===== config.mk =====
export PLATFORM = ihp-sg13g2
export DESIGN_NAME = matmul_ctrl_param
export DESIGN_NICKNAME = d
export VERILOG_FILES = /design/src/rtl/matmul_ctrl_param.sv
export SDC_FILE = /design/constraint.sdc
export NUM_CORES = 1
export LEC_CHECK = 0
export ABC_CLOCK_PERIOD_IN_PS = 2800
export BUFFER_PORTS_ARGS = -buffer_cell sg13g2_buf_2
export CORE_ASPECT_RATIO = 1.1
export CORE_MARGIN = 20
export CORE_UTILIZATION = 49
export DETAILED_ROUTE_END_ITERATION = 8
export PLACE_DENSITY = 0.69
export SKIP_CTS_REPAIR_TIMING = 1
export SLEW_MARGIN = 20
export SYNTH_ARGS = -nofsm -noshare
export SYNTH_HDL_FRONTEND = slang
export SYNTH_SLANG_ARGS = --single-unit

===== constraint.sdc =====
create_clock -name clk -period 2.8 [get_ports clk]
set_input_delay 0.14 -clock clk [delete_from_list [all_inputs] [get_ports clk]]
set_output_delay 0.14 -clock clk [all_outputs]
set_load 0.05 [all_outputs]

===== src/rtl/matmul_ctrl_param.sv =====
// ---------------------------------------------------------------------------
// matmul_ctrl_param
// Sequencing controller for a matrix-multiply engine computing
// C[MxP] = A[MxN] x B[NxP], or C += A x B when acc_mode is set at start.
// It drives the read/write enables and row-major addresses of the three
// operand memories, and the load/clear strobes of the MAC accumulator.
//
// Ports
//   clk       in   rising-edge clock
//   rst       in   synchronous active-high reset, aborts any operation
//   start     in   begin one full multiply (sampled only in IDLE)
//   acc_mode  in   1: preload old C and accumulate; latched with start
//   a_rEN     out  read enable, memory A
//   b_rEN     out  read enable, memory B
//   c_rEN     out  read enable, memory C (preload)
//   c_wEN     out  write enable, memory C
//   addr_a    out  A address i*N+k
//   addr_b    out  B address k*P+j
//   addr_c    out  C address i*P+j
//   mac_en    out  accumulator captures a product this cycle
//   mac_clr   out  with mac_en: load the product instead of adding
//   acc_ld    out  accumulator loads memory-C read data
//   busy      out  high in every state except IDLE
//   done      out  one-cycle completion pulse
//
// Timing per element: [PRELOAD] ISSUE x N, DRAIN x (1+MUL_LAT), WRITE.
// All outputs are registered; they are set on entry to the state in which
// they must be visible.
// ---------------------------------------------------------------------------
module matmul_ctrl_param #(
    parameter int M       = 4,
    parameter int N       = 3,
    parameter int P       = 4,
    parameter int MUL_LAT = 2,
    parameter int AW      = 8
) (
    input  logic          clk,
    input  logic          rst,
    input  logic          start,
    input  logic          acc_mode,
    output logic          a_rEN,
    output logic          b_rEN,
    output logic          c_rEN,
    output logic          c_wEN,
    output logic [AW-1:0] addr_a,
    output logic [AW-1:0] addr_b,
    output logic [AW-1:0] addr_c,
    output logic          mac_en,
    output logic          mac_clr,
    output logic          acc_ld,
    output logic          busy,
    output logic          done
);

    typedef enum logic [2:0] {
        IDLE,
        PRELOAD,
        ISSUE,
        DRAIN,
        WRITE,
        DONE
    } state_t;

    state_t        state_q;
    logic          acc_mode_q;
    logic [AW-1:0] j_q;         // column of the current C element
    logic [AW-1:0] k_q;         // dot-product index within ISSUE
    logic [AW-1:0] row_a_q;     // i*N, base of the current A row
    logic [AW-1:0] elem_q;      // i*P+j, C address of the current element
    logic [2:0]    drain_q;
    logic          a_ren_q;
    logic          b_ren_q;
    logic          c_ren_q;
    logic          c_wen_q;
    logic          busy_q;
    logic          done_q;
    logic          acc_ld_q;
    logic [AW-1:0] addr_a_q;
    logic [AW-1:0] addr_b_q;
    logic [AW-1:0] addr_c_q;

    // Delay line carrying "a product was read" plus its clear flag
    logic [MUL_LAT:0] mac_pipe_q;
    logic [MUL_LAT:0] clr_pipe_q;

    // Counters for the element that follows the current one
    logic          last_col_d;
    logic          last_elem_d;
    logic [AW-1:0] next_j_d;
    logic [AW-1:0] next_row_d;
    logic [AW-1:0] next_elem_d;

    always_comb begin
        last_col_d  = (j_q == AW'(P - 1));
        last_elem_d = (elem_q == AW'(M * P - 1));
        next_j_d    = last_col_d ? '0 : j_q + AW'(1);
        next_row_d  = last_col_d ? row_a_q + AW'(N) : row_a_q;
        next_elem_d = elem_q + AW'(1);
    end

    always_ff @(posedge clk) begin
        if (rst) begin
            state_q    <= IDLE;
            acc_mode_q <= 1'b0;
            j_q        <= '0;
            k_q        <= '0;
            row_a_q    <= '0;
            elem_q     <= '0;
            drain_q    <= '0;
            a_ren_q    <= 1'b0;
            b_ren_q    <= 1'b0;
            c_ren_q    <= 1'b0;
            c_wen_q    <= 1'b0;
            busy_q     <= 1'b0;
            done_q     <= 1'b0;
            addr_a_q   <= '0;
            addr_b_q   <= '0;
            addr_c_q   <= '0;
        end else begin
            case (state_q)
                IDLE: begin
                    if (start) begin
                        acc_mode_q <= acc_mode;
                        busy_q     <= 1'b1;
                        j_q        <= '0;
                        k_q        <= '0;
                        row_a_q    <= '0;
                        elem_q     <= '0;
                        if (acc_mode) begin
                            state_q  <= PRELOAD;
                            c_ren_q  <= 1'b1;
                            addr_c_q <= '0;
                        end else begin
                            state_q  <= ISSUE;
                            a_ren_q  <= 1'b1;
                            b_ren_q  <= 1'b1;
                            addr_a_q <= '0;
                            addr_b_q <= '0;
                        end
                    end
                end
                PRELOAD: begin
                    c_ren_q  <= 1'b0;
                    state_q  <= ISSUE;
                    a_ren_q  <= 1'b1;
                    b_ren_q  <= 1'b1;
                    addr_a_q <= row_a_q;
                    addr_b_q <= j_q;
                    k_q      <= '0;
                end
                ISSUE: begin
                    if (k_q == AW'(N - 1)) begin
                        a_ren_q <= 1'b0;
                        b_ren_q <= 1'b0;
                        drain_q <= '0;
                        state_q <= DRAIN;
                    end else begin
                        // Next k: A steps along the row, B steps down the column
                        k_q      <= k_q + AW'(1);
                        addr_a_q <= addr_a_q + AW'(1);
                        addr_b_q <= addr_b_q + AW'(P);
                    end
                end
                DRAIN: begin
                    // Last product reaches the accumulator in the final DRAIN cycle
                    if (drain_q == 3'(MUL_LAT)) begin
                        state_q  <= WRITE;
                        c_wen_q  <= 1'b1;
                        addr_c_q <= elem_q;
                    end else begin
                        drain_q <= drain_q + 3'd1;
                    end
                end
                WRITE: begin
                    c_wen_q <= 1'b0;
                    if (last_elem_d) begin
                        state_q <= DONE;
                        done_q  <= 1'b1;
                    end else begin
                        j_q     <= next_j_d;
                        row_a_q <= next_row_d;
                        elem_q  <= next_elem_d;
                        k_q     <= '0;
                        if (acc_mode_q) begin
                            state_q  <= PRELOAD;
                            c_ren_q  <= 1'b1;
                            addr_c_q <= next_elem_d;
                        end else begin
                            state_q  <= ISSUE;
                            a_ren_q  <= 1'b1;
                            b_ren_q  <= 1'b1;
                            addr_a_q <= next_row_d;
                            addr_b_q <= next_j_d;
                        end
                    end
                end
                DONE: begin
                    done_q  <= 1'b0;
                    busy_q  <= 1'b0;
                    state_q <= IDLE;
                end
                default: begin
                    state_q <= IDLE;
                end
            endcase
        end
    end

    // First stage: memory read latency. acc_ld follows c_rEN by that cycle.
    always_ff @(posedge clk) begin
        if (rst) begin
            mac_pipe_q[0] <= 1'b0;
            clr_pipe_q[0] <= 1'b0;
            acc_ld_q      <= 1'b0;
        end else begin
            mac_pipe_q[0] <= a_ren_q;
            // Only the k=0 product restarts the sum, and never when accumulating onto old C
            clr_pipe_q[0] <= a_ren_q && (k_q == '0) && !acc_mode_q;
            acc_ld_q      <= c_ren_q;
        end
    end

    // Remaining stages match the multiplier register depth
    genvar gi;
    generate
        for (gi = 1; gi <= MUL_LAT; gi++) begin : g_mac_pipe
            always_ff @(posedge clk) begin
                if (rst) begin
                    mac_pipe_q[gi] <= 1'b0;
                    clr_pipe_q[gi] <= 1'b0;
                end else begin
                    mac_pipe_q[gi] <= mac_pipe_q[gi-1];
                    clr_pipe_q[gi] <= clr_pipe_q[gi-1];
                end
            end
        end
    endgenerate

    assign a_rEN   = a_ren_q;
    assign b_rEN   = b_ren_q;
    assign c_rEN   = c_ren_q;
    assign c_wEN   = c_wen_q;
    assign addr_a  = addr_a_q;
    assign addr_b  = addr_b_q;
    assign addr_c  = addr_c_q;
    assign mac_en  = mac_pipe_q[MUL_LAT];
    assign mac_clr = clr_pipe_q[MUL_LAT];
    assign acc_ld  = acc_ld_q;
    assign busy    = busy_q;
    assign done    = done_q;

endmodule

==> results.json, run 1 <==
{
  "crit_fanout": 8,
  "die_area_mm2": 0.0287,
  "r2r_slack_ns": 1.00,
  "crit_type": "flip-flop to flip-flop",
  "grt_max_degree": 17,
  "cts_tree": "done",
  "antenna_found_initial": 0,
  "grt_first_pass_wirelength_mm": 25.9,
  "synth_top_flop_cell": "dfrbpq_1",
  "antennaDiodeCount": 0,
  "area_growth_pct": 12.3,
  "h-tree-depth": 4,
  "cts_buffers": 17,
  "die_y_um": 176,
  "core_mm2": 0.0163,
  "place.gp.congestion": 0.480,
  "drv_fanout": 1,
  "leakage_nw": 468,
  "port_buffers": 36,
  "drv_cap": 0,
  "drt_iter0_markers": 327,
  "syn_inst": 552,
  "ant_nets": 0,
  "endpoint": "addr_a[6]",
  "rows": 35,
  "cpMaxStageDelayCell": "a221oi_1",
  "synth-seq-cells": 75,
  "holdCritPathClass": "primary input to flip-flop",
  "clockBufferDepth": 2,
  "rsz0062_at_grt": "no",
  "first_pass_iters": 4,
  "r2r_end": "addr_a[6]",
  "clock_latency_ns": 0.33,
  "required_ns": 3.00,
  "total_power_mw": 2.60,
  "rr_worst_depth": 8,
  "drt-metal2-wl_mm": 8.58,
  "seqCellArea_mm2": 0.00367,
  "dieWidth_um": 163,
  "start_kind": "flip-flop",
  "ys_types": 33,
  "crit_arrival_ns": 2.00,
  "first_global_vias": 4083,
  "clkSlewWorstSetupHoldPaths_ns": 0.03,
  "period_share_pct": 64.2,
  "drt-vias-per-instance": 6.28,
  "fmax_mhz": 556,
  "worst_slew_pin_slew_ns": 0.390,
  "path_cells": "buf_1 -> buf_1 -> nor2_1 -> a221oi_1 -> nor2_2 -> buf_1 -> nand2_1 -> o21ai_1",
  "cts_sinks": 75,
  "tapCellCount": 0,
  "layout.nets": 670,
  "critPathLaunch": "state_q[0]",
  "instances_no_fill": 669,
  "syn_area_mm2": 0.00821,
  "drv_slew": 0,
  "status": "finished, violations left",
  "ir_drop_v": 0.00480,
  "dr_wl_metal4_um": 658,
  "power.density_mw_per_mm2": 282,
  "cts-root-buf": "buf_4",
  "ys_seq_area_share_pct": 44.7,
  "max-slew-margin-rel_pct": 84.4,
  "violations": "max-fanout violations",
  "grt_usage_pct": 7.79,
  "crit_top_cell": "buf_1",
  "max_stage_delay_ns": 0.27,
  "vias": 4202,
  "route.metal3.wl_mm": 6.86,
  "drt-total-wl_mm": 16.1,
  "final_layout_size_suffix_gt1_share_pct": 8.67,
  "dp_hpwl_mm": 12.4,
  "finClkSkew_ns": 0.00332,
  "r2r-start": "state_q[0]",
  "initial_utilization_pct": 50.5,
  "cp-end-kind": "flip-flop",
  "overflow": 0,
  "place_inst": 646,
  "route.detailed.drc": 0,
  "io_pins": 37,
  "yosys_warnings": 1,
  "tns_ns": 0,
  "hold_violations": 0,
  "min_period_ns": 1.80,
  "dp_slack_ns": 1.04,
  "multi_input_area_mm2": 0.00393,
  "wire_per_inst_um": 24.1,
  "setup-violations-final": 0,
  "syn_avg_cell_area_um2": 14.9,
  "fin_ws_ns": 1.00,
  "fillers": 944
}
## synthesized netlist by cell type, types with 10 or more instances
cell / count / area share, %
buf_1: 26 / 2.3
and2_1: 16 / 1.8
nor2b_1: 23 / 2.5
nand2b_1: 10 / 1.1
a221oi_1: 11 / 1.9
nand2_1: 35 / 3.1
nor2_1: 61 / 5.4
a21o_1: 11 / 1.7
inv_1: 11 / 0.73
o21ai_1: 68 / 7.5
nor3_1: 37 / 4.1
buf_2: 12 / 1.3
nand3_1: 15 / 1.7
dfrbpq_1: 75 / 45
a21oi_1: 57 / 6.3
## routing by layer
metal | part of all wire (%) | track usage [%]
Metal2 | 53 | 20.3
Metal3 | 43 | 11.7
Metal4 | 4.1 | 0.110
Metal5 | 0.056 | 0
## registers in the layout, indices dropped and copies added, names as in the netlist, 2 cells and up
register    count
addr_a          8
addr_b          8
addr_c          8
clr_pipe_q      2
drain_q         3
elem_q          8
j_q             8
k_q             8
mac_pipe_q      2
row_a_q         8
state_q         3
## worst min-delay path by stage
stage | startpoint | end | slack [ns] | cells after the start
floorplan | clr_pipe_q[0] | clr_pipe_q[1] | 0.25 | 1
global placement | mac_pipe_q[0] | mac_pipe_q[1] | 0.25 | 1
CTS | rst | k_q[5] | -0.04 | 2
global route | start | acc_mode_q | 0.14 | 4
finish | start | busy | 0.12 | 5
detailed placement | mac_pipe_q[1] | mac_en | 0.25 | 1
## layout make-up
| type | count | share of cell area (%) |
|---|---|---|
| Multi-Input combinational cell | 413 | 42.5 |
| Sequential cell | 75 | 39.8 |
| Timing Repair Buffer | 73 | 6.55 |
| Tie cell | 75 | 5.90 |
| Clock buffer | 17 | 4.25 |
| Inverter | 11 | 0.649 |
| Clock inverter | 5 | 0.295 |
## critical path, delay by kind of cell, from the launching register on
kind,cells,cell delay (ns)
and+or+nand+nor,3,0.54
AOI/OAI and AO/OA,2,0.39
buffers and inverters,3,0.49
DFF,1,0.23
## kinds of logic after synthesis
kind of cell | count (synthesis) | share of synthesized area [%]
other cells | 1 | 0.0884
flops | 75 | 44.7
xor+xnor | 12 | 2.12
simple gates | 244 | 26.7
buf+inv | 63 | 7.38
compound gates | 155 | 18.5
mux | 2 | 0.442
## where the power goes
group	internal (mW)	switching (mW)	total (mW)
combinational	0.104	0.235	0.339
clock	0.436	0.287	0.723
sequential	1.51	0.0280	1.54
## per-stage QoR
stage	utilization, %	hold WS [ns]	instance area (um^2)
after global routing	56.8	0.135	9230
after CTS	56.7	-0.0418	9210
after detailed placement	54.1	0.251	8790
after floorplan	-	0.246	8750
after global placement	54.1	0.247	8790
final	56.8	0.117	9230
## layout by cell type, fill, tap and decap left out, drive strengths merged, types with 2 or more instances in the layout
cell	n
and3	3
or2	6
or3	5
nand2	37
inv	16
nand3b	9
nor2	62
buf	89
o21ai	68
a221oi	11
a22oi	8
a21o	11
tiehi	75
dfrbpq	75
nor3	37
nand3	15
nor2b	23
and4	6
a21oi	57
nand4	2
mux2	2
xor2	3
or4	2
xnor2	9
and2	16
nand2b	10
nor4	11
No activity file was read; power rests on OpenSTA's default activity.
==> run 2: changes to the inputs <==
ABC_CLOCK_PERIOD_IN_PS = 1500   (was 2800)
PLACE_DENSITY = 0.71   (was 0.69)
clock period = 1.5 ns   (was 2.8 ns; I/O delays follow)
==> results.json, run 2 (synthesis gave the netlist of run 1 again) <==
{
  "status": "finished, violations left",
  "violations": "max-fanout violations",
  "rr_worst_depth": 7,
  "drt_iter0_markers": 307,
  "min_period_ns": 1.40,
  "holdWs_ns": 0.0539,
  "fmax_mhz": 713,
  "clock_latency_ns": 0.34,
  "max_stage_delay_ns": 0.28,
  "crit_type": "flip-flop to flip-flop",
  "total_power_mw": 4.90,
  "grt_first_pass_wirelength_mm": 26.4,
  "port_buffers": 36,
  "crit_fanout": 5,
  "grt_usage_pct": 7.98,
  "setup-violations-final": 0,
  "route.detailed.drc": 0,
  "start_kind": "flip-flop",
  "holdCritPathClass": "primary input to flip-flop",
  "area_growth_pct": 16.9,
  "drv_slew": 0,
  "antennaDiodeCount": 0,
  "required_ns": 1.70,
  "switchingPower_mw": 1.05,
  "cts-root-buf": "buf_4",
  "drv_cap": 0,
  "pwr-share-seq_pct": 58.6,
  "worst_slew_pin_slew_ns": 0.260,
  "multi_input_area_mm2": 0.00397,
  "place_inst": 681,
  "hold_path_depth": 5,
  "cts_buffers": 17,
  "min_from": "start",
  "finClkSkew_ns": 0.00692,
  "cts_sinks": 75,
  "first_pass_iters": 4,
  "leakage_nw": 456,
  "use_metal3_pct": 12.1,
  "clkSlewWorstSetupHoldPaths_ns": 0.03,
  "power.share.clock_pct": 27.7,
  "rsz0062_at_grt": "no",
  "hold_end": "busy",
  "r2r_end": "addr_a[6]",
  "vias": 4341,
  "path_cells": "or4_1 -> nor4_2 -> nand3_1 -> buf_1 -> nor3_1 -> a221oi_1 -> o21ai_1",
  "final_layout_size_suffix_gt1_share_pct": 11.4,
  "die_area_mm2": 0.0287,
  "grt.busiest_layer": "Metal2",
  "hold_violations": 0,
  "dieWidth_um": 163,
  "clockBufferDepth": 2,
  "first_global_vias": 4216,
  "instances_no_fill": 709,
  "cpMaxStageDelayCell": "or4_1",
  "dp_hpwl_mm": 12.9,
  "fillers": 898,
  "rows": 35,
  "ir_drop_v": 0.00964,
  "tns_ns": 0,
  "r2r_slack_ns": 0.1,
  "antenna_found_initial": 0,
  "crit_buf_inv": 1,
  "seqCellArea_mm2": 0.00368,
  "final_common_cell": "tiehi",
  "internal_power_mw": 3.86,
  "period_share_pct": 93.4,
  "core_mm2": 0.0163,
  "power.density_mw_per_mm2": 511,
  "die_y_um": 176,
  "initial_utilization_pct": 50.5,
  "drv_fanout": 1,
  "final_cell_mix": "75 x tiehi, 73 x dfrbpq_1, 68 x o21ai_1",
  "r2r-start": "j_q[6]",
  "crit_family": "simple AND/OR/NAND/NOR gates",
  "tapCellCount": 0,
  "wire_per_inst_um": 23.4,
  "io_pins": 37,
  "crit_arrival_ns": 1.60,
  "overflow": 0,
  "cts_tree": "done",
  "drt-total-wl_mm": 16.6,
  "layout.nets": 710,
  "max-slew-margin-rel_pct": 89.6,
  "drt-vias-per-instance": 6.12,
  "h-tree-depth": 4,
  "use_metal2_pct": 20.4,
  "combPwrFrac_pct": 13.6,
  "metal4_usage_pct": 0.393,
  "finish.utilization_pct": 59.1,
  "cp-end-kind": "flip-flop",
  "switching_share_pct": 21.4,
  "place.gp.congestion": 0.481,
  "ant_nets": 0,
  "grt_max_degree": 17
}
==> run 2: routing by layer <==
| layer | up-vias | part of all wire (%) | wire length [um] |
|---|---|---|---|
| Metal1 | 2222 | - | - |
| Metal2 | 1958 | 52 | 8640 |
| Metal3 | 159 | 42 | 6980 |
| Metal4 | 2 | 5.8 | 957 |
| Metal5 | - | 0.0060 | 1 |
==> run 2: how the worst max path moves through the flow <==
stage / from / endpoint / slack (ns) / cells past startpoint
floorplan: elem_q[2] / addr_b[5] / 0.17 / 9
global placement: elem_q[1] / row_a_q[7] / 0.13 / 8
detailed placement: elem_q[1] / row_a_q[7] / 0.07 / 8
CTS: elem_q[1] / row_a_q[4] / 0.04 / 8
global route: j_q[1] / addr_a[0] / 0.0009 / 7
finish: j_q[6] / addr_a[6] / 0.1 / 7
==> run 2: through the flow <==
| stage | worst slack (ns) | instance area (um^2) |
|---|---|---|
| finish | 0.0984 | 9600 |
| global route | 0.000891 | 9600 |
| CTS | 0.0370 | 9490 |
| detailed placement | 0.0694 | 9070 |
| global placement | 0.134 | 9070 |
| floorplan | 0.169 | 8750 |
==> run 2: worst register-to-register path, stage by stage, from the launching register on <==
cell and delay, ns:
dfrbpq_1 0.19, or4_1 0.28, nor4_2 0.22, nand3_1 0.17, buf_1 0.12, nor3_1 0.11
a221oi_1 0.07, o21ai_1 0.10
==> run 2: final cells by class <==
| class | instances | share of cell area (%) |
|---|---|---|
| tie | 75 | 5.67 |
| clock inverter | 5 | 0.284 |
| sequential | 75 | 38.3 |
| timing repair buffer | 113 | 9.71 |
| clock buffer | 17 | 4.08 |
| inverter | 11 | 0.624 |
| multi-input combinational | 413 | 41.3 |
==> run 2: power groups by stage <==
stage	sequential [mW]	combinational (mW)	clock, mW
after floorplan	2.97	0.411	0
after global placement	2.90	0.642	0
after detailed placement	2.90	0.654	0
after CTS	2.87	0.660	1.39
after global routing	2.88	0.737	1.47
final	2.87	0.668	1.36
